===== config.mk =====
export PLATFORM = ihp-sg13g2
export DESIGN_NAME = cla_seq_adder
export DESIGN_NICKNAME = d
export VERILOG_FILES = /design/src/rtl/cla_seq_adder.sv
export SDC_FILE = /design/constraint.sdc
export NUM_CORES = 1
export LEC_CHECK = 0
export ABC_CLOCK_PERIOD_IN_PS = 2550
export CORE_AREA = 18 18 151 154
export CTS_BUF_LIST = sg13g2_buf_2 sg13g2_buf_4 sg13g2_buf_8
export CTS_CLUSTER_DIAMETER = 200
export CTS_CLUSTER_SIZE = 5
export DETAILED_ROUTE_END_ITERATION = 7
export DIE_AREA = 0 0 169 172
export DONT_BUFFER_PORTS = 1
export PLACE_DENSITY_LB_ADDON = 0.05
export SYNTH_ARGS = -nofsm -noshare
export SYNTH_HDL_FRONTEND = slang
export SYNTH_HIERARCHICAL = 1
export SYNTH_SLANG_ARGS = --single-unit

===== constraint.sdc =====
create_clock -name clk -period 2.55 [get_ports clk]
set_input_delay 0.1275 -clock clk [delete_from_list [all_inputs] [get_ports clk]]
set_output_delay 0.1275 -clock clk [all_outputs]
set_load 0.005 [all_outputs]

===== src/rtl/cla_seq_adder.sv =====
// Byte-serial WIDTH-bit add/subtract: one 8-bit carry-lookahead slice is reused once per clock,
// least-significant byte first, behind valid/ready request and result handshakes.

module CLA_Adder (
  input  logic [7:0] a_i,
  input  logic [7:0] b_i,
  input  logic       c_i,
  output logic [7:0] s_o,
  output logic       c_o,
  output logic       g_o,
  output logic       p_o
);
  logic [7:0] gen_s;
  logic [7:0] prop_s;
  logic [8:0] carry_s;

  assign gen_s  = a_i & b_i;
  assign prop_s = a_i ^ b_i;

  // Each carry is a flat sum of generate/propagate products, not a ripple chain.
  always_comb begin
    logic term_v;
    term_v  = 1'b0;
    carry_s = 9'd0;
    carry_s[0] = c_i;
    for (int i = 0; i < 8; i++) begin
      term_v = c_i;
      for (int j = 0; j <= i; j++) begin
        term_v = term_v & prop_s[j];
      end
      carry_s[i+1] = term_v;
      for (int k = 0; k <= i; k++) begin
        term_v = gen_s[k];
        for (int j = k + 1; j <= i; j++) begin
          term_v = term_v & prop_s[j];
        end
        carry_s[i+1] = carry_s[i+1] | term_v;
      end
    end
  end

  // Group generate for cascading slices in a two-level lookahead.
  always_comb begin
    logic grp_v;
    grp_v = 1'b0;
    g_o   = 1'b0;
    for (int k = 0; k < 8; k++) begin
      grp_v = gen_s[k];
      for (int j = k + 1; j < 8; j++) begin
        grp_v = grp_v & prop_s[j];
      end
      g_o = g_o | grp_v;
    end
  end

  assign p_o = &prop_s;
  assign s_o = prop_s ^ carry_s[7:0];
  assign c_o = carry_s[8];
endmodule

module cla_seq_adder #(
  parameter int WIDTH = 32
) (
  input  logic             clk,
  input  logic             rst,
  input  logic             start_valid,
  output logic             start_ready,
  input  logic [WIDTH-1:0] a,
  input  logic [WIDTH-1:0] b,
  input  logic             sub,
  input  logic             cin,
  output logic             res_valid,
  input  logic             res_ready,
  output logic [WIDTH-1:0] sum,
  output logic             cout,
  output logic             ovf,
  output logic             busy
);
  localparam int BEATS = WIDTH / 8;
  localparam int BW    = $clog2(BEATS);
  localparam logic [BW-1:0] LAST_BEAT = BW'(BEATS - 1);

  if ((WIDTH % 8) != 0 || WIDTH < 16) begin : g_bad_width
    $error("cla_seq_adder: WIDTH must be a multiple of 8 and at least 16");
  end

  typedef enum logic [1:0] {
    ST_IDLE = 2'd0,
    ST_RUN  = 2'd1,
    ST_DONE = 2'd2
  } state_e;

  state_e           state_q, state_d;
  logic [WIDTH-1:0] opa_q, opa_d;
  logic [WIDTH-1:0] opb_q, opb_d;
  logic [WIDTH-1:0] sum_q, sum_d;
  logic [BW-1:0]    beat_q, beat_d;
  logic             carry_q, carry_d;
  logic             cout_q, cout_d;
  logic             ovf_q, ovf_d;

  logic [7:0]       slice_a_s;
  logic [7:0]       slice_b_s;
  logic [7:0]       slice_sum_s;
  logic             slice_cout_s;
  logic             slice_g_unused;
  logic             slice_p_unused;
  logic             last_beat_s;

  assign slice_a_s   = opa_q[{beat_q, 3'b000} +: 8];
  assign slice_b_s   = opb_q[{beat_q, 3'b000} +: 8];
  assign last_beat_s = (beat_q == LAST_BEAT);

  CLA_Adder u_slice (
    .a_i (slice_a_s),
    .b_i (slice_b_s),
    .c_i (carry_q),
    .s_o (slice_sum_s),
    .c_o (slice_cout_s),
    .g_o (slice_g_unused),
    .p_o (slice_p_unused)
  );

  // State register.
  always_ff @(posedge clk or posedge rst) begin
    if (rst) begin
      state_q <= ST_IDLE;
    end else begin
      state_q <= state_d;
    end
  end

  // Next-state decode; DONE always returns to IDLE so no accept overlaps a hand-off.
  always_comb begin
    state_d = state_q;
    case (state_q)
      ST_IDLE: begin
        if (start_valid) begin
          state_d = ST_RUN;
        end else begin
          state_d = ST_IDLE;
        end
      end
      ST_RUN: begin
        if (last_beat_s) begin
          state_d = ST_DONE;
        end else begin
          state_d = ST_RUN;
        end
      end
      ST_DONE: begin
        if (res_ready) begin
          state_d = ST_IDLE;
        end else begin
          state_d = ST_DONE;
        end
      end
      default: state_d = ST_IDLE;
    endcase
  end

  // Handshake outputs decoded straight from the state register.
  always_comb begin
    start_ready = 1'b0;
    res_valid   = 1'b0;
    busy        = 1'b0;
    case (state_q)
      ST_IDLE: start_ready = 1'b1;
      ST_RUN:  busy        = 1'b1;
      ST_DONE: begin
        res_valid = 1'b1;
        busy      = 1'b1;
      end
      default: start_ready = 1'b0;
    endcase
  end

  // Datapath next state: subtract is folded into A + ~B + 1 at acceptance.
  always_comb begin
    opa_d   = opa_q;
    opb_d   = opb_q;
    sum_d   = sum_q;
    beat_d  = beat_q;
    carry_d = carry_q;
    cout_d  = cout_q;
    ovf_d   = ovf_q;
    case (state_q)
      ST_IDLE: begin
        if (start_valid) begin
          opa_d   = a;
          opb_d   = sub ? ~b : b;
          carry_d = sub ? 1'b1 : cin;
          sum_d   = {WIDTH{1'b0}};
          beat_d  = {BW{1'b0}};
        end else begin
          opa_d = opa_q;
        end
      end
      ST_RUN: begin
        sum_d[{beat_q, 3'b000} +: 8] = slice_sum_s;
        carry_d = slice_cout_s;
        if (last_beat_s) begin
          cout_d = slice_cout_s;
          ovf_d  = (opa_q[WIDTH-1] == opb_q[WIDTH-1]) && (slice_sum_s[7] != opa_q[WIDTH-1]);
        end else begin
          beat_d = beat_q + BW'(1);
        end
      end
      ST_DONE: begin
        sum_d = sum_q;
      end
      default: begin
        sum_d = sum_q;
      end
    endcase
  end

  // Datapath registers.
  always_ff @(posedge clk or posedge rst) begin
    if (rst) begin
      opa_q   <= {WIDTH{1'b0}};
      opb_q   <= {WIDTH{1'b0}};
      sum_q   <= {WIDTH{1'b0}};
      beat_q  <= {BW{1'b0}};
      carry_q <= 1'b0;
      cout_q  <= 1'b0;
      ovf_q   <= 1'b0;
    end else begin
      opa_q   <= opa_d;
      opb_q   <= opb_d;
      sum_q   <= sum_d;
      beat_q  <= beat_d;
      carry_q <= carry_d;
      cout_q  <= cout_d;
      ovf_q   <= ovf_d;
    end
  end

  assign sum  = sum_q;
  assign cout = cout_q;
  assign ovf  = ovf_q;
endmodule

===== ihp-sg13g2_excerpts/config.mk =====
# From ihp-sg13g2/config.mk (excerpt)
# The design's config.mk overrides what is set with ?=.
export DONT_USE_CELLS += \
sg13g2_lgcp_1 \
sg13g2_sighold \
sg13g2_slgcp_1 \
sg13g2_dfrbp_2
export CORE_MARGIN ?= 17.5
export PLACE_DENSITY ?= 0.65
export MIN_ROUTING_LAYER    ?= Metal2
export MAX_ROUTING_LAYER    ?= Metal5

===== ihp-sg13g2_excerpts/tech.lef =====
# From ihp-sg13g2/lef/sg13g2_tech.lef (excerpt)
LAYER Metal2
  TYPE ROUTING ;
  DIRECTION VERTICAL ;
  PITCH 0.48 ;
  WIDTH 0.20 ;
END Metal2
LAYER Metal3
  TYPE ROUTING ;
  DIRECTION HORIZONTAL ;
  PITCH 0.42 ;
  WIDTH 0.20 ;
END Metal3
LAYER Metal4
  TYPE ROUTING ;
  DIRECTION VERTICAL ;
  PITCH 0.48 ;
  WIDTH 0.20 ;
END Metal4
LAYER Metal5
  TYPE ROUTING ;
  DIRECTION HORIZONTAL ;
  PITCH 0.42 ;
  WIDTH 0.20 ;
END Metal5
# From ihp-sg13g2/lef/sg13g2_stdcell.lef (excerpt)
SITE CoreSite
  CLASS CORE ;
  SIZE 0.48 BY 3.78 ;
END CoreSite

===== ihp-sg13g2_excerpts/setRC.tcl =====
# From ihp-sg13g2/setRC.tcl (excerpt)
# kohm/um and pF/um, for estimates until the routed wires are extracted.
set_layer_rc -layer Metal2 -resistance 2.53519E-03 -capacitance 1.69121E-04
set_layer_rc -layer Metal3 -resistance 1.54329E-03 -capacitance 1.82832E-04
set_layer_rc -layer Metal4 -resistance 6.31424E-04 -capacitance 1.66454E-04
set_layer_rc -layer Metal5 -resistance 6.84051E-04 -capacitance 8.57431E-05
set_wire_rc -signal -resistance 2.07259E-03 -capacitance 1.73072E-04
set_wire_rc -clock -resistance 2.48603E-03 -capacitance 1.44812E-04

===== ihp-sg13g2_excerpts/cells.lib =====
/* Parts of the Liberty data used for synthesis and timing (excerpt, values as in the source).
   Cells: for some kinds of gate, the type with the most instances after synthesis of the first run.
   Some cells of the worst setup path after synthesis of the first run are included. Delay tables
   are given for some arcs of that path. Where several tables fit an arc's edges, the slowest sets
   its delay; tables that set no delay on this path are left out. Everything else is left out. */
/* ihp-sg13g2/lib/sg13g2_stdcell_typ_1p20V_25C.lib */
library (sg13g2_stdcell_typ_1p20V_25C) {
  delay_model : table_lookup;
  capacitive_load_unit (1,pf);
  leakage_power_unit : "1pW";
  time_unit : "1ns";
  voltage_unit : "1V";
  nom_temperature : 25;
  nom_voltage : 1.2;
  operating_conditions (sg13g2_stdcell_typ_1p20V_25C) {
    process : 1;
    temperature : 25;
    voltage : 1.2;
  }
  lu_table_template (TIMING_DELAY_7x7ds1) {
    variable_1 : input_net_transition;
    variable_2 : total_output_net_capacitance;
  }
  cell (sg13g2_a21oi_2) {
    area : 14.5152;
    pin (Y) {
      direction : "output";
      function : "!((A1*A2)+B1)";
      max_capacitance : 0.6;
      timing () {
        related_pin : "A2";
        timing_sense : negative_unate;
        timing_type : combinational;
        cell_rise (TIMING_DELAY_7x7ds1) {
          index_1 ("0.0186, 0.0966, 0.174, 0.3294, 0.6408, 1.263, 2.5074");
          index_2 ("0.001, 0.0468, 0.078, 0.1296, 0.216, 0.36, 0.6");
          values ( \
            "0.0509954, 0.185723, 0.276053, 0.425305, 0.674506, 1.09062, 1.78287", \
            "0.0785486, 0.218856, 0.309313, 0.458601, 0.708429, 1.12431, 1.81796", \
            "0.0945351, 0.246691, 0.338073, 0.487466, 0.737381, 1.15398, 1.84574", \
            "0.115043, 0.29586, 0.39299, 0.545452, 0.796008, 1.21197, 1.90491", \
            "0.139365, 0.374467, 0.487033, 0.653668, 0.913164, 1.33236, 2.02566", \
            "0.166534, 0.485578, 0.62723, 0.82579, 1.11708, 1.55978, 2.26214", \
            "0.203125, 0.633946, 0.824522, 1.08217, 1.43557, 1.9471, 2.70491" \
          );
        }
      }
    }
    pin (A1) {
      direction : "input";
      capacitance : 0.00581304;
      rise_capacitance : 0.00575811;
      fall_capacitance : 0.00586796;
    }
    pin (A2) {
      direction : "input";
      capacitance : 0.00608028;
      rise_capacitance : 0.00617136;
      fall_capacitance : 0.0059892;
    }
    pin (B1) {
      direction : "input";
      capacitance : 0.00564011;
      rise_capacitance : 0.00578165;
      fall_capacitance : 0.00549856;
    }
  }
  cell (sg13g2_dfrbpq_1) {
    area : 48.9888;
    cell_leakage_power : 510.516;
    pin (Q) {
      direction : "output";
      function : "IQ";
      max_capacitance : 0.3;
    }
    pin (CLK) {
      direction : "input";
      capacitance : 0.00276968;
      rise_capacitance : 0.00296935;
      fall_capacitance : 0.00253673;
    }
    pin (D) {
      direction : "input";
      capacitance : 0.00141962;
      rise_capacitance : 0.00140953;
      fall_capacitance : 0.00142972;
    }
    pin (RESET_B) {
      direction : "input";
      capacitance : 0.00508666;
      rise_capacitance : 0.00509659;
      fall_capacitance : 0.00507838;
    }
    ff (IQ,IQN) {
      clear : "RESET_B'";
      clocked_on : "CLK";
      next_state : "D";
    }
  }
  cell (sg13g2_mux2_1) {
    area : 18.144;
    cell_leakage_power : 246.339;
    pin (X) {
      direction : "output";
      function : "(!S*A0)+(S*A1)";
      max_capacitance : 0.3;
    }
    pin (A0) {
      direction : "input";
      capacitance : 0.00278055;
      rise_capacitance : 0.00282301;
      fall_capacitance : 0.00273808;
    }
    pin (A1) {
      direction : "input";
      capacitance : 0.00288461;
      rise_capacitance : 0.0029269;
      fall_capacitance : 0.00284232;
    }
    pin (S) {
      direction : "input";
      capacitance : 0.00505031;
      rise_capacitance : 0.00509659;
      fall_capacitance : 0.00500403;
    }
  }
  cell (sg13g2_mux4_1) {
    area : 38.1024;
    pin (X) {
      direction : "output";
      function : "(A0*(!S0*!S1))+(A1*(S0*!S1))+(A2*(!S0*S1))+(A3*(S0*S1))";
      max_capacitance : 0.3;
      timing () {
        related_pin : "S0";
        timing_sense : negative_unate;
        timing_type : combinational;
        when : "(A2 * !A3 * S1)";
        cell_fall (TIMING_DELAY_7x7ds1) {
          index_1 ("0.0186, 0.0966, 0.174, 0.3294, 0.6408, 1.263, 2.5074");
          index_2 ("0.001, 0.0234, 0.039, 0.0648, 0.108, 0.18, 0.3");
          values ( \
            "0.194835, 0.275779, 0.316005, 0.376246, 0.473544, 0.633285, 0.898353", \
            "0.234428, 0.315231, 0.355565, 0.416041, 0.513167, 0.672991, 0.938279", \
            "0.259685, 0.3404, 0.380296, 0.440952, 0.538142, 0.697789, 0.963171", \
            "0.296848, 0.377372, 0.417106, 0.477745, 0.574825, 0.734406, 0.999884", \
            "0.352369, 0.433161, 0.472763, 0.533236, 0.630368, 0.789764, 1.05485", \
            "0.432988, 0.514317, 0.554269, 0.61458, 0.711835, 0.871289, 1.13639", \
            "0.545097, 0.628162, 0.66899, 0.729649, 0.827378, 0.987331, 1.25271" \
          );
        }
      }
    }
    pin (A0) {
      direction : "input";
      capacitance : 0.0027824;
      rise_capacitance : 0.00282588;
      fall_capacitance : 0.00273892;
    }
    pin (A1) {
      direction : "input";
      capacitance : 0.00275974;
      rise_capacitance : 0.00280055;
      fall_capacitance : 0.00271894;
    }
    pin (A2) {
      direction : "input";
      capacitance : 0.00278105;
      rise_capacitance : 0.0028228;
      fall_capacitance : 0.0027393;
    }
    pin (A3) {
      direction : "input";
      capacitance : 0.00284281;
      rise_capacitance : 0.00288339;
      fall_capacitance : 0.00280222;
    }
    pin (S0) {
      direction : "input";
      capacitance : 0.00824878;
      rise_capacitance : 0.00983066;
      fall_capacitance : 0.0066669;
    }
    pin (S1) {
      direction : "input";
      capacitance : 0.00501805;
      rise_capacitance : 0.0050733;
      fall_capacitance : 0.0049628;
    }
  }
  cell (sg13g2_xor2_1) {
    area : 14.5152;
    cell_leakage_power : 184.817;
    pin (X) {
      direction : "output";
      function : "(A^B)";
      max_capacitance : 0.3;
    }
    pin (A) {
      direction : "input";
      capacitance : 0.00574527;
      rise_capacitance : 0.00581365;
      fall_capacitance : 0.00567688;
    }
    pin (B) {
      direction : "input";
      capacitance : 0.00513561;
      rise_capacitance : 0.00521677;
      fall_capacitance : 0.00505445;
    }
  }
}

# == Cells and area after synthesis of the first run, for the excerpt's cell types ==
# synth_cell_usage
cell,n,total_area_um2
dfrbpq_1,103,5045.8
mux2_1,70,1270.1
xor2_1,35,508.0
mux4_1,16,609.6
a21oi_2,1,14.5
types not in the excerpt (27),198,2471.0
total,423,9919.1

# == Cell delays on the worst setup path before layout of the first run ==
# No wires, ideal clock.
# synth_launch
path_type,register to register
launch_clock_arrival_ns,0.0000
# synth_arcs
cell,pins,edges,input_slew_ns,load_cap_pF,cell_delay_ns,t_out_ns
dfrbpq_1,CLK -> Q,rise -> rise,0.0000,0.0144,0.1864,0.1864
buf_8,A -> X,rise -> rise,0.0687,0.0728,0.1086,0.2950
buf_2,A -> X,rise -> rise,0.0508,0.0793,0.1876,0.4826
mux4_1,S0 -> X,rise -> fall,0.1698,0.0168,0.3154,0.7980
xnor2_1,B -> Y,fall -> fall,0.0818,0.0082,0.1277,0.9256
or3_2,B -> X,fall -> fall,0.0724,0.0146,0.2091,1.1348
or3_1,B -> X,fall -> fall,0.0592,0.0060,0.1595,1.2943
a21oi_2,A2 -> Y,fall -> rise,0.0434,0.0057,0.0737,1.3680
nor3_2,A -> Y,rise -> fall,0.0681,0.0086,0.0564,1.4244
xnor2_1,A -> Y,fall -> rise,0.0382,0.0158,0.1493,1.5737
nand2b_1,B -> Y,rise -> fall,0.1644,0.0032,0.0853,1.6590
o21ai_1,A2 -> Y,fall -> rise,0.0494,0.0028,0.0832,1.7422
mux2_1,A0 -> X,rise -> rise,0.0692,0.0014,0.1017,1.8439
# synth_capture
arrival_ns,1.8439
t_required_ns,2.4321
setup_slack_ns,0.5882

==> results of run 1 <==
-- sequential cells by signal (all words and copies together), names as in the netlist --
| register | flops |
|---|---|
| opa_q | 32 |
| opb_q | 32 |
| sum | 32 |
| beat_q | 2 |
| state_q | 2 |
| carry_q | 1 |
| cout | 1 |
| ovf | 1 |
-- worst paths after layout --
check | end | depth (start not counted) | start | slack (ns)
setup / recovery | ovf | 11 | beat_q[0] | 0.38
hold / removal | opb_q[15] | 2 | sub | 0.003
setup reg to reg | ovf | 11 | beat_q[0] | 0.38
hold reg to reg | opa_q[7] | 1 | opa_q[7] | 0.32
max in group asynchronous | opb_q[4] | 4 | rst | 1.73
min in group asynchronous | opa_q[8] | 1 | rst | 0.08
-- layer usage --
metal | GRT usage | up-vias | wire length, um
Metal5 | 0 | - | 0
Metal4 | 0 | 0 | 258
Metal3 | 0.125 | 42 | 7690
Metal2 | 0.221 | 1535 | 9720
Metal1 | - | 1786 | -
-- cell type report --
class / instances / area, sq um
flip-flops and latches: 103 / 5050
fillers: 803 / 6270
clock inverters: 9 / 49.0
multi-input cells: 262 / 4000
clock buffers: 17 / 392
repair buffers: 126 / 1680
inverters: 15 / 81.6
-- worst reg2reg max path, delay by kind of cell, from the launching register on --
kind                   cells  stage delay, ns
buffers and inverters      1            0.18
multiplexers               2            0.42
XOR/XNOR                   2            0.40
AO/OA/AOI/OAI              2            0.18
flip-flops                 1            0.34
AND/OR/NAND/NOR            4            0.54
-- through the flow --
stage	area, sq um	cells	utilization	hold WS [ns]
2_1_floorplan	9800	409	-	0.209
3_3_place_gp	9470	424	0.540	0.230
3_5_place_dp	9470	424	0.540	0.231
4_1_cts	11200	527	0.637	0.00173
5_1_grt	11300	532	0.642	0.00504
6_report	11300	532	0.642	0.00267
-- layout by cell type (no fill, tap or decap), drive strengths merged, types with 8 or more instances in the layout --
cell / count
dfrbpq: 103
dlygate4sd3: 82
mux2: 74
buf: 61
xor2: 35
a21o: 27
and3: 25
inv: 24
mux4: 16
o21ai: 15
xnor2: 13
a21oi: 12
nor2: 10
nand2: 8
-- what timing repair did --
item | in CTS | in global routing
hold buffers | 77 | 5
endpoints found under the hold margin | 67 | 7
endpoints found under the setup margin | 0 | 0
setup buffers | 0 | 0
==> results.md, run 1 <==
* Initial antenna violation count at 0
* Crit Path Category: reg -> reg
* Slowest-stage cell, CP: sg13g2_dfrbpq_1
* Post-DP HPWL at about 13000 um
* Number of detailed-routing iterations run before antenna repair at 6
* Num Clock Sinks at a little over 100
* Post-cts resize count at 0
* Quantity of I/O buffers inserted on ports at 0
* Final nets at 595
* Max Fanout on Critical Path at 8
* CP max stage delay at 0.34 ns
* Total standard cell area after synthesis at just under 10000 sq um
* Result of the run: finished with violations
* Worst slew margin relative to its limit at 0.863
* Clock slew at the register clock pins of the worst setup and hold paths at around 0.04 ns
* Shortest clock period the worst path allows after layout at ~2.2 ns
* Min setup slack post-route at 0.379 ns
* Post-detailed-route via-to-cell ratio at between 6 and 7
* Warnings from Yosys at 4
* Via count of the routed design at 3363
* Y dimension of the die at 172 um
* Rows at 35
* Well-Tap Cells at 0
* Growth of design area from synthesis to finish at 14.9%
* Violated checks: max-fanout violations
* CP Capture Type: flip-flop
* Category of cells accounting for the largest share of critical-path delay: simple AND/OR/NAND/NOR gates
* Cell type with the highest occurrence count on the critical path: sg13g2_xnor2_1
* Clock buffer depth at 2
* Final hold violation count at 0
* Clock Skew at ~0.0029 ns
* Vias in the first global route at 3639
* Avg Inst Size Synth at 24.0 sq um
* Worst min-delay path category: in -> reg
* Pin count of the biggest net entering global routing at 34
* # Max-Cap Violations at 0
* GPL Wtd Cong at 0.519
* Routed wire length at 17700 um
* Routed wire length per instance at about 33 um
* Share of the cycle needed by the critical path after routing at 0.851
* Combined buffer and inverter count along the critical path at 1
* Total gr overflow at 0
* Post-detailed-route DRC marker count at 0
* Initial core utilization at 0.559
* Startpoint class of the critical path: flip-flop
* Required time worst endpoint at 2.77 ns
* Total routing resource utilization after global routing at 0.0833
* Die width at 169 um
* Worst-Skew Late Latency at between 0.3 and 0.4 ns
* Inserted Clock Buffers at 17
* First-pass GRT wire length at 26500 um
* CP cell instances: buf_8, mux4_1, xnor2_1, or3_2, or3_1, a21oi_2, nor3_2, xnor2_1, nand2b_1, o21ai_1, mux2_1
* Floorplan Core Area at between 15000 and 20000 sq um
* Total Neg Setup Slack at 0 ns
* Final Max Tran Viols at 0
* Number of max-fanout violations in the final report at 1
* Unrepaired setup endpoints after global routing: no
* IO Count at 107
* Proportion of layout cells with a drive suffix above 1 at 0.0658
* Count of nets left with antenna violations after detail routing at 0
* # H-tree levels at 4
* Die area at 29100 sq um
* Measured slew at the worst slew-check pin at about 0.34 ns
* CTS Root Buffer Type: sg13g2_buf_4
* Count of routing violations after the opening detailed-route iteration at 146
* Syn Inst Count at 409
* Data arrival time of the critical path at between 2 and 2.5 ns
* N_diodes at 0
* Top achievable clock speed at 0.461 GHz
* Pre-CTS setup slack at just under 0.4 ns
* TritonCTS clock tree: built
* Syn Nets at roughly 480
* Total setup violations reported at the end of the flow at 0
Power of run 1 is left out: the tool's default activity adds up to more than one toggle a clock period on the data nets, which glitch-free logic cannot reach.
==> run 2, diff against run 1 <==
--- a/config.mk
+++ b/config.mk
@@ -6,12 +6,12 @@
 export NUM_CORES = 1
 export LEC_CHECK = 0
 export ABC_CLOCK_PERIOD_IN_PS = 2550
-export CORE_AREA = 18 18 151 154
+export CORE_AREA = 18 18 150 153
 export CTS_BUF_LIST = sg13g2_buf_2 sg13g2_buf_4 sg13g2_buf_8
 export CTS_CLUSTER_DIAMETER = 200
 export CTS_CLUSTER_SIZE = 5
 export DETAILED_ROUTE_END_ITERATION = 7
-export DIE_AREA = 0 0 169 172
+export DIE_AREA = 0 0 168 171
 export DONT_BUFFER_PORTS = 1
 export PLACE_DENSITY_LB_ADDON = 0.05
 export SYNTH_ARGS = -nofsm -noshare
==> run 2 against run 1 <==
Effect of this change:
- the run still ends with max-fanout violations unresolved
- routed wire length grew 1.2%
- worst setup slack lost 0.16 ns
- cell area grew 0.47%
- sequential share of layout area shrank 0.21 points
- flip-flop and latch count is the same
- fmax shrank 6.9%
- clock skew grew 0.00080 ns
- utilization grew 0.77 points
- highest routed layer is now Metal5
==> results.md, run 2 (same netlist as run 1, synthesis figures left out) <==
* Num Clock Sinks at 103 (unchanged)
* Vias in the first global route at 3772 (was 3639)
* TritonCTS clock tree: built (unchanged)
* GPL Wtd Cong at 0.495 (was 0.519)
* Clock buffer depth at 2 (unchanged)
* Violated checks: max-fanout violations (unchanged)
* Inserted Clock Buffers at 17 (unchanged)
* Proportion of layout cells with a drive suffix above 1 at 0.0596 (was 0.0658)
* Number of instances on the worst hold path at 2 (unchanged)
* Worst min-delay path category: in -> reg (unchanged)
* Pin count of the biggest net entering global routing at 34 (unchanged)
* Routed wire length at 17900 um (was 17700 um)
* Setup slack of the worst register-to-register path at 0.22 ns (was 0.38 ns)
* Die area at 28700 sq um (was 29100 sq um)
* Total Neg Setup Slack at 0 ns (unchanged)
* IO Count at 107 (unchanged)
* CP Capture Type: flip-flop (unchanged)
* CP cell instances: buf_1, mux4_1, nand3_1, nand2b_1, a221oi_1, a21oi_2, nor3_2, xnor2_1, nand2b_1, o21ai_1, mux2_1 (was buf_8, mux4_1, xnor2_1, or3_2, or3_1, a21oi_2, nor3_2, xnor2_1, nand2b_1, o21ai_1, mux2_1)
* Initial core utilization at 0.563 (was 0.559)
* Quantity of I/O buffers inserted on ports at 0 (unchanged)
* Post-CTS setup buffer count at 0 (unchanged)
* Post-cts resize count at 0 (unchanged)
* Crit Path Category: reg -> reg (unchanged)
* Final nets at 600 (was 595)
* Wire length the detailed router placed on Metal2 at 9380 um (was 9720 um)
* Total setup violations reported at the end of the flow at 0 (unchanged)
* Result of the run: finished with violations (unchanged)
* # H-tree levels at 4 (unchanged)
* Capturing point of the worst reg2reg path: ovf (unchanged)
* Post-detailed-route via-to-cell ratio at 6.44 (was 6.32)
* Count of nets left with antenna violations after detail routing at 0 (unchanged)
* Cell type with the highest occurrence count on the critical path: sg13g2_nand2b_1 (was sg13g2_xnor2_1)
* Via count of the routed design at 3459 (was 3363)
* Final Max Tran Viols at 0 (unchanged)
* Clock slew at the register clock pins of the worst setup and hold paths at 0.04 ns (about the same)
* Most common cell after layout, fill and taps aside: sg13g2_dfrbpq_1 (unchanged)
* Post-detailed-route DRC marker count at 0 (unchanged)
* Data arrival time of the critical path at 2.55 ns (was 2.39 ns)
* Rows at 35 (unchanged)
* CP max stage delay at 0.36 ns (was 0.34 ns)
* Clock Skew at 0.00368 ns (was 0.00288 ns)
* Floorplan Core Area at 17400 sq um (was 17500 sq um)
* Number of max-fanout violations in the final report at 1 (unchanged)
* Total gr overflow at 0 (unchanged)
* N_diodes at 0 (unchanged)
* Number of detailed-routing iterations run before antenna repair at 4 (was 6)
* Required time worst endpoint at 2.77 ns (about the same)
* Initial antenna violation count at 0 (unchanged)
* Shortest clock period the worst path allows after layout at 2.33 ns (was 2.17 ns)
* Slowest-stage cell, CP: sg13g2_dfrbpq_1 (unchanged)
* First-pass GRT wire length at 26600 um (was 26500 um)
* Die width at 168 um (was 169 um)
* Unrepaired setup endpoints after global routing: no (unchanged)
* Final hold violation count at 0 (unchanged)
* CTS Root Buffer Type: sg13g2_buf_4 (unchanged)
* Worst Hold End: opb_q[25] (was opb_q[15])
* Worst hold slack across all endpoints at 0.00242 ns (was 0.00267 ns)
* Reg2Reg Depth at 11 (unchanged)
* Critical hold path startpoint: sub (unchanged)
* Worst slew margin relative to its limit at 0.860 (was 0.863)
* Worst-Skew Late Latency at 0.33 ns (was 0.34 ns)
* Measured slew at the worst slew-check pin at 0.350 ns (was 0.343 ns)
* Routed wire length per instance at 33.3 um (was 33.2 um)
* Well-Tap Cells at 0 (unchanged)
* Top achievable clock speed at 0.429 GHz (was 0.461 GHz)
* Critical register-to-register path startpoint: beat_q[0] (unchanged)
* Metal4 Wirelength at 271 um (was 258 um)
* Startpoint class of the critical path: flip-flop (unchanged)
* Most used cells in the layout excluding fill and tap cells: sg13g2_dfrbpq_1, sg13g2_dlygate4sd3_1, sg13g2_mux2_1, sg13g2_buf_1, sg13g2_xor2_1 (unchanged)
* # Max-Cap Violations at 0 (unchanged)
* Share of the cycle needed by the critical path after routing at 0.914 (was 0.851)
* Detail Route Metal3 WL at 8230 um (was 7690 um)
* Growth of design area from synthesis to finish at 15.4% (was 14.9%)
* Count of routing violations after the opening detailed-route iteration at 121 (was 146)
* Post-DP HPWL at 12600 um (was 12700 um)
* Total routing resource utilization after global routing at 0.0844 (was 0.0833)
* Y dimension of the die at 171 um (was 172 um)
* Max Fanout on Critical Path at 8 (unchanged)
## run 2: metal layers
layer / share of wire / GRT usage
Metal2: 0.52 / 0.208
Metal3: 0.46 / 0.137
Metal4: 0.015 / 0.00195
Metal5: 0.00011 / 0
## run 2: timing repair
| action | CTS | global route |
|---|---|---|
| endpoints found under the setup margin | 0 | 0 |
| endpoints found under the hold margin | 67 | 2 |
| hold buffers | 84 | 2 |
## run 2: critical path: cells and delay by family (launching register included)
family | cells | cell delay (ns)
AO/OA/AOI/OAI | 3 | 0.46
multiplexers | 2 | 0.46
AND/OR/NAND/NOR | 4 | 0.39
flip-flops | 1 | 0.36
XOR/XNOR | 1 | 0.30
buffers and inverters | 1 | 0.25
## run 2: stage by stage
step / setup slack [ns] / cells / area (sq um) / util
after floorplan: 0.443 / 409 / 9800 / -
after global placement: 0.358 / 425 / 9460 / 0.544
final: 0.218 / 537 / 11300 / 0.650
after CTS: 0.255 / 535 / 11300 / 0.648
after detailed placement: 0.272 / 425 / 9460 / 0.544
after global routing: 0.0815 / 537 / 11300 / 0.650
## run 2: how the worst max path moves through the flow
stage	end	from	slack [ns]
CTS	ovf	beat_q[0]	0.25
global placement	ovf	beat_q[0]	0.36
detailed placement	ovf	beat_q[0]	0.27
floorplan	beat_q[0]	rst	0.44
global route	ovf	beat_q[0]	0.08
finish	ovf	beat_q[0]	0.22
## run 2: final cells by class
class / count / area (sq um)
clock inverter: 9 / 49.0
fill: 774 / 6090
sequential: 103 / 5050
clock buffer: 17 / 392
inverter: 15 / 81.6
timing repair buffer: 131 / 1730
multi-input combinational: 262 / 4000
Power of run 2 is left out for the same reason.
==> run 3, diff against run 2 <==
==> constraint.sdc (replaced) <==
create_clock -name clk -period 2.55 [get_ports clk]
set_input_delay 0.255 -clock clk [delete_from_list [all_inputs] [get_ports clk]]
set_output_delay 0.255 -clock clk [all_outputs]
set_load 0.005 [all_outputs]
==> run 3 against run 2 <==
Effect of this change:
- the flow still finishes with violations (max-fanout violations)
- worst setup slack better by 0.049 ns
- non-clock buffer count is 84 lower
- die area stayed put
- cell count is 16% lower
- routed wire length is 9.1% lower
- register-to-register slack better by 0.05 ns
- clock skew is 0.0026 ns higher
- count of clock-buffer cells in the layout stayed put
- cell area is 12% lower
- flip-flop and latch count stayed put
- sequential share of layout area is 6.2 points higher
- critical endpoint unchanged
- highest routed layer unchanged
==> results.md, run 3 (same netlist as run 1, synthesis figures left out) <==
* Result of the run: finished with violations (unchanged)
* Violated checks: max-fanout violations (unchanged)
* Count of nets left with antenna violations after detail routing at 0 (unchanged)
* Initial core utilization at 0.563 (unchanged)
* Unrepaired setup endpoints after global routing: no (unchanged)
* Required time worst endpoint at 2.77 ns (about the same)
* Vias in the first global route at 3373 (was 3772)
* Post-DP HPWL at 12700 um (was 12600 um)
* IO Count at 107 (unchanged)
* Routed wire length per instance at 35.9 um (was 33.3 um)
* Most used cells in the layout excluding fill and tap cells: sg13g2_dfrbpq_1, sg13g2_mux2_1, sg13g2_buf_1, sg13g2_xor2_1, sg13g2_a21o_1 (was sg13g2_dfrbpq_1, sg13g2_dlygate4sd3_1, sg13g2_mux2_1, sg13g2_buf_1, sg13g2_xor2_1)
* Fillcell total at 881 (was 774)
* CTS Root Buffer Type: sg13g2_buf_4 (unchanged)
* Routed wire length at 16300 um (was 17900 um)
* Inserted Clock Buffers at 17 (unchanged)
* Total routing resource utilization after global routing at 0.0779 (was 0.0844)
* # Max-Cap Violations at 0 (unchanged)
* CP cell instances: buf_1, mux4_1, nand3_1, nand2b_1, a221oi_1, a21oi_2, nor3_2, xnor2_1, nand2b_1, o21ai_1, mux2_1 (unchanged)
* Top achievable clock speed at 0.438 GHz (was 0.429 GHz)
* Data arrival time of the critical path at 2.50 ns (was 2.55 ns)
* Worst slew margin relative to its limit at 0.859 (was 0.860)
* Total Neg Setup Slack at 0 ns (unchanged)
* Count of routing violations after the opening detailed-route iteration at 104 (was 121)
* Rows at 35 (unchanged)
* Total setup violations reported at the end of the flow at 0 (unchanged)
* Max Fanout on Critical Path at 8 (unchanged)
* Proportion of layout cells with a drive suffix above 1 at 0.0706 (was 0.0596)
* Final nets at 516 (was 600)
* Post-detailed-route via-to-cell ratio at 6.70 (was 6.44)
* Hold bufs inserted after CTS at 0 (was 84)
* Share of the cycle needed by the critical path after routing at 0.895 (was 0.914)
* Startpoint class of the critical path: flip-flop (unchanged)
* # H-tree levels at 4 (unchanged)
* Final Max Tran Viols at 0 (unchanged)
* Worst hold slack across all endpoints at 0.0464 ns (was 0.00242 ns)
* Growth of design area from synthesis to finish at 1.32% (was 15.4%)
* TritonCTS clock tree: built (unchanged)
* First-pass GRT wire length at 24500 um (was 26600 um)
* GPL Wtd Cong at 0.494 (was 0.495)
* Worst min-delay path category: in -> reg (unchanged)
* Y dimension of the die at 171 um (unchanged)
* Num Clock Sinks at 103 (unchanged)
* CP Capture Type: flip-flop (unchanged)
* Shortest clock period the worst path allows after layout at 2.28 ns (was 2.33 ns)
* Post-detailed-route DRC marker count at 0 (unchanged)
* Post-CTS setup buffer count at 0 (unchanged)
* Die area at 28700 sq um (unchanged)
* N_diodes at 0 (unchanged)
* Initial antenna violation count at 0 (unchanged)
* Number of max-fanout violations in the final report at 1 (unchanged)
* Final hold violation count at 0 (unchanged)
* Quantity of I/O buffers inserted on ports at 0 (unchanged)
* Die width at 168 um (unchanged)
* Number of detailed-routing iterations run before antenna repair at 4 (unchanged)
* Total gr overflow at 0 (unchanged)
* Crit Path Category: reg -> reg (unchanged)
* Post-cts resize count at 0 (unchanged)
* Clock buffer depth at 2 (unchanged)
* Worst-Skew Late Latency at 0.34 ns (was 0.33 ns)
* Well-Tap Cells at 0 (unchanged)
* Via count of the routed design at 3035 (was 3459)
* Most common cell after layout, fill and taps aside: sg13g2_dfrbpq_1 (unchanged)
* Measured slew at the worst slew-check pin at 0.354 ns (was 0.350 ns)
* Cell type with the highest occurrence count on the critical path: sg13g2_nand2b_1 (unchanged)
* Floorplan Core Area at 17400 sq um (unchanged)
* Clock Skew at 0.00624 ns (was 0.00368 ns)
* CP max stage delay at 0.36 ns (about the same)
* Slowest-stage cell, CP: sg13g2_dfrbpq_1 (unchanged)
* Clock slew at the register clock pins of the worst setup and hold paths at 0.04 ns (about the same)
* Pin count of the biggest net entering global routing at 34 (unchanged)
-- run 3: changes by cell type in the layout (fill, tap and decap cells not counted), sizes merged --
cell	delta
buf	+1
dlygate4sd3	-85
-- run 3: area by class of cell --
class                      instances  area (sq um)  share of cell area
multi-input combinational        262          4000               0.403
clock buffer                      17           392              0.0395
clock inverter                     9          49.0             0.00494
timing repair buffer              47           352              0.0355
sequential                       103          5050               0.508
inverter                          15          81.6             0.00823
-- run 3: per-stage QoR --
step | util | worst slack [ns] | instance area (sq um) | cells
after global placement | 0.544 | 0.357 | 9470 | 426
after detailed placement | 0.544 | 0.284 | 9470 | 426
after floorplan | - | 0.315 | 9800 | 409
final | 0.570 | 0.267 | 9920 | 453
after CTS | 0.569 | 0.262 | 9910 | 452
after global routing | 0.570 | 0.0956 | 9920 | 453
-- run 3: metal layers --
layer | global-route usage | wire, um | vias up
Metal4 | 0 | 74 | 3
Metal2 | 0.184 | 8380 | 1393
Metal5 | 0 | 16 | -
Metal3 | 0.134 | 7790 | 24
Metal1 | - | - | 1615
-- run 3: worst paths after layout --
kind                            slack (ns)  cells after the start      start   endpoint
worst max-delay path                  0.27                     11  beat_q[0]        ovf
worst min-delay path                  0.05                      1       a[2]   opa_q[2]
worst max register to register        0.27                     11  beat_q[0]        ovf
worst min register to register        0.32                      1  opb_q[20]  opb_q[20]
max in group asynchronous             1.71                      4        rst   opb_q[5]
min in group asynchronous             0.25                      2        rst  opa_q[10]
-- run 3: critical path, delay by kind of cell, from the launching register on --
kind                   cells  cell delay (ns)
buffers and inverters      1             0.25
flip-flops                 1             0.36
AND/OR/NAND/NOR            4             0.38
multiplexers               2             0.46
XOR/XNOR                   1             0.28
AO/OA/AOI/OAI              3             0.45
Power of run 3 is left out for the same reason.
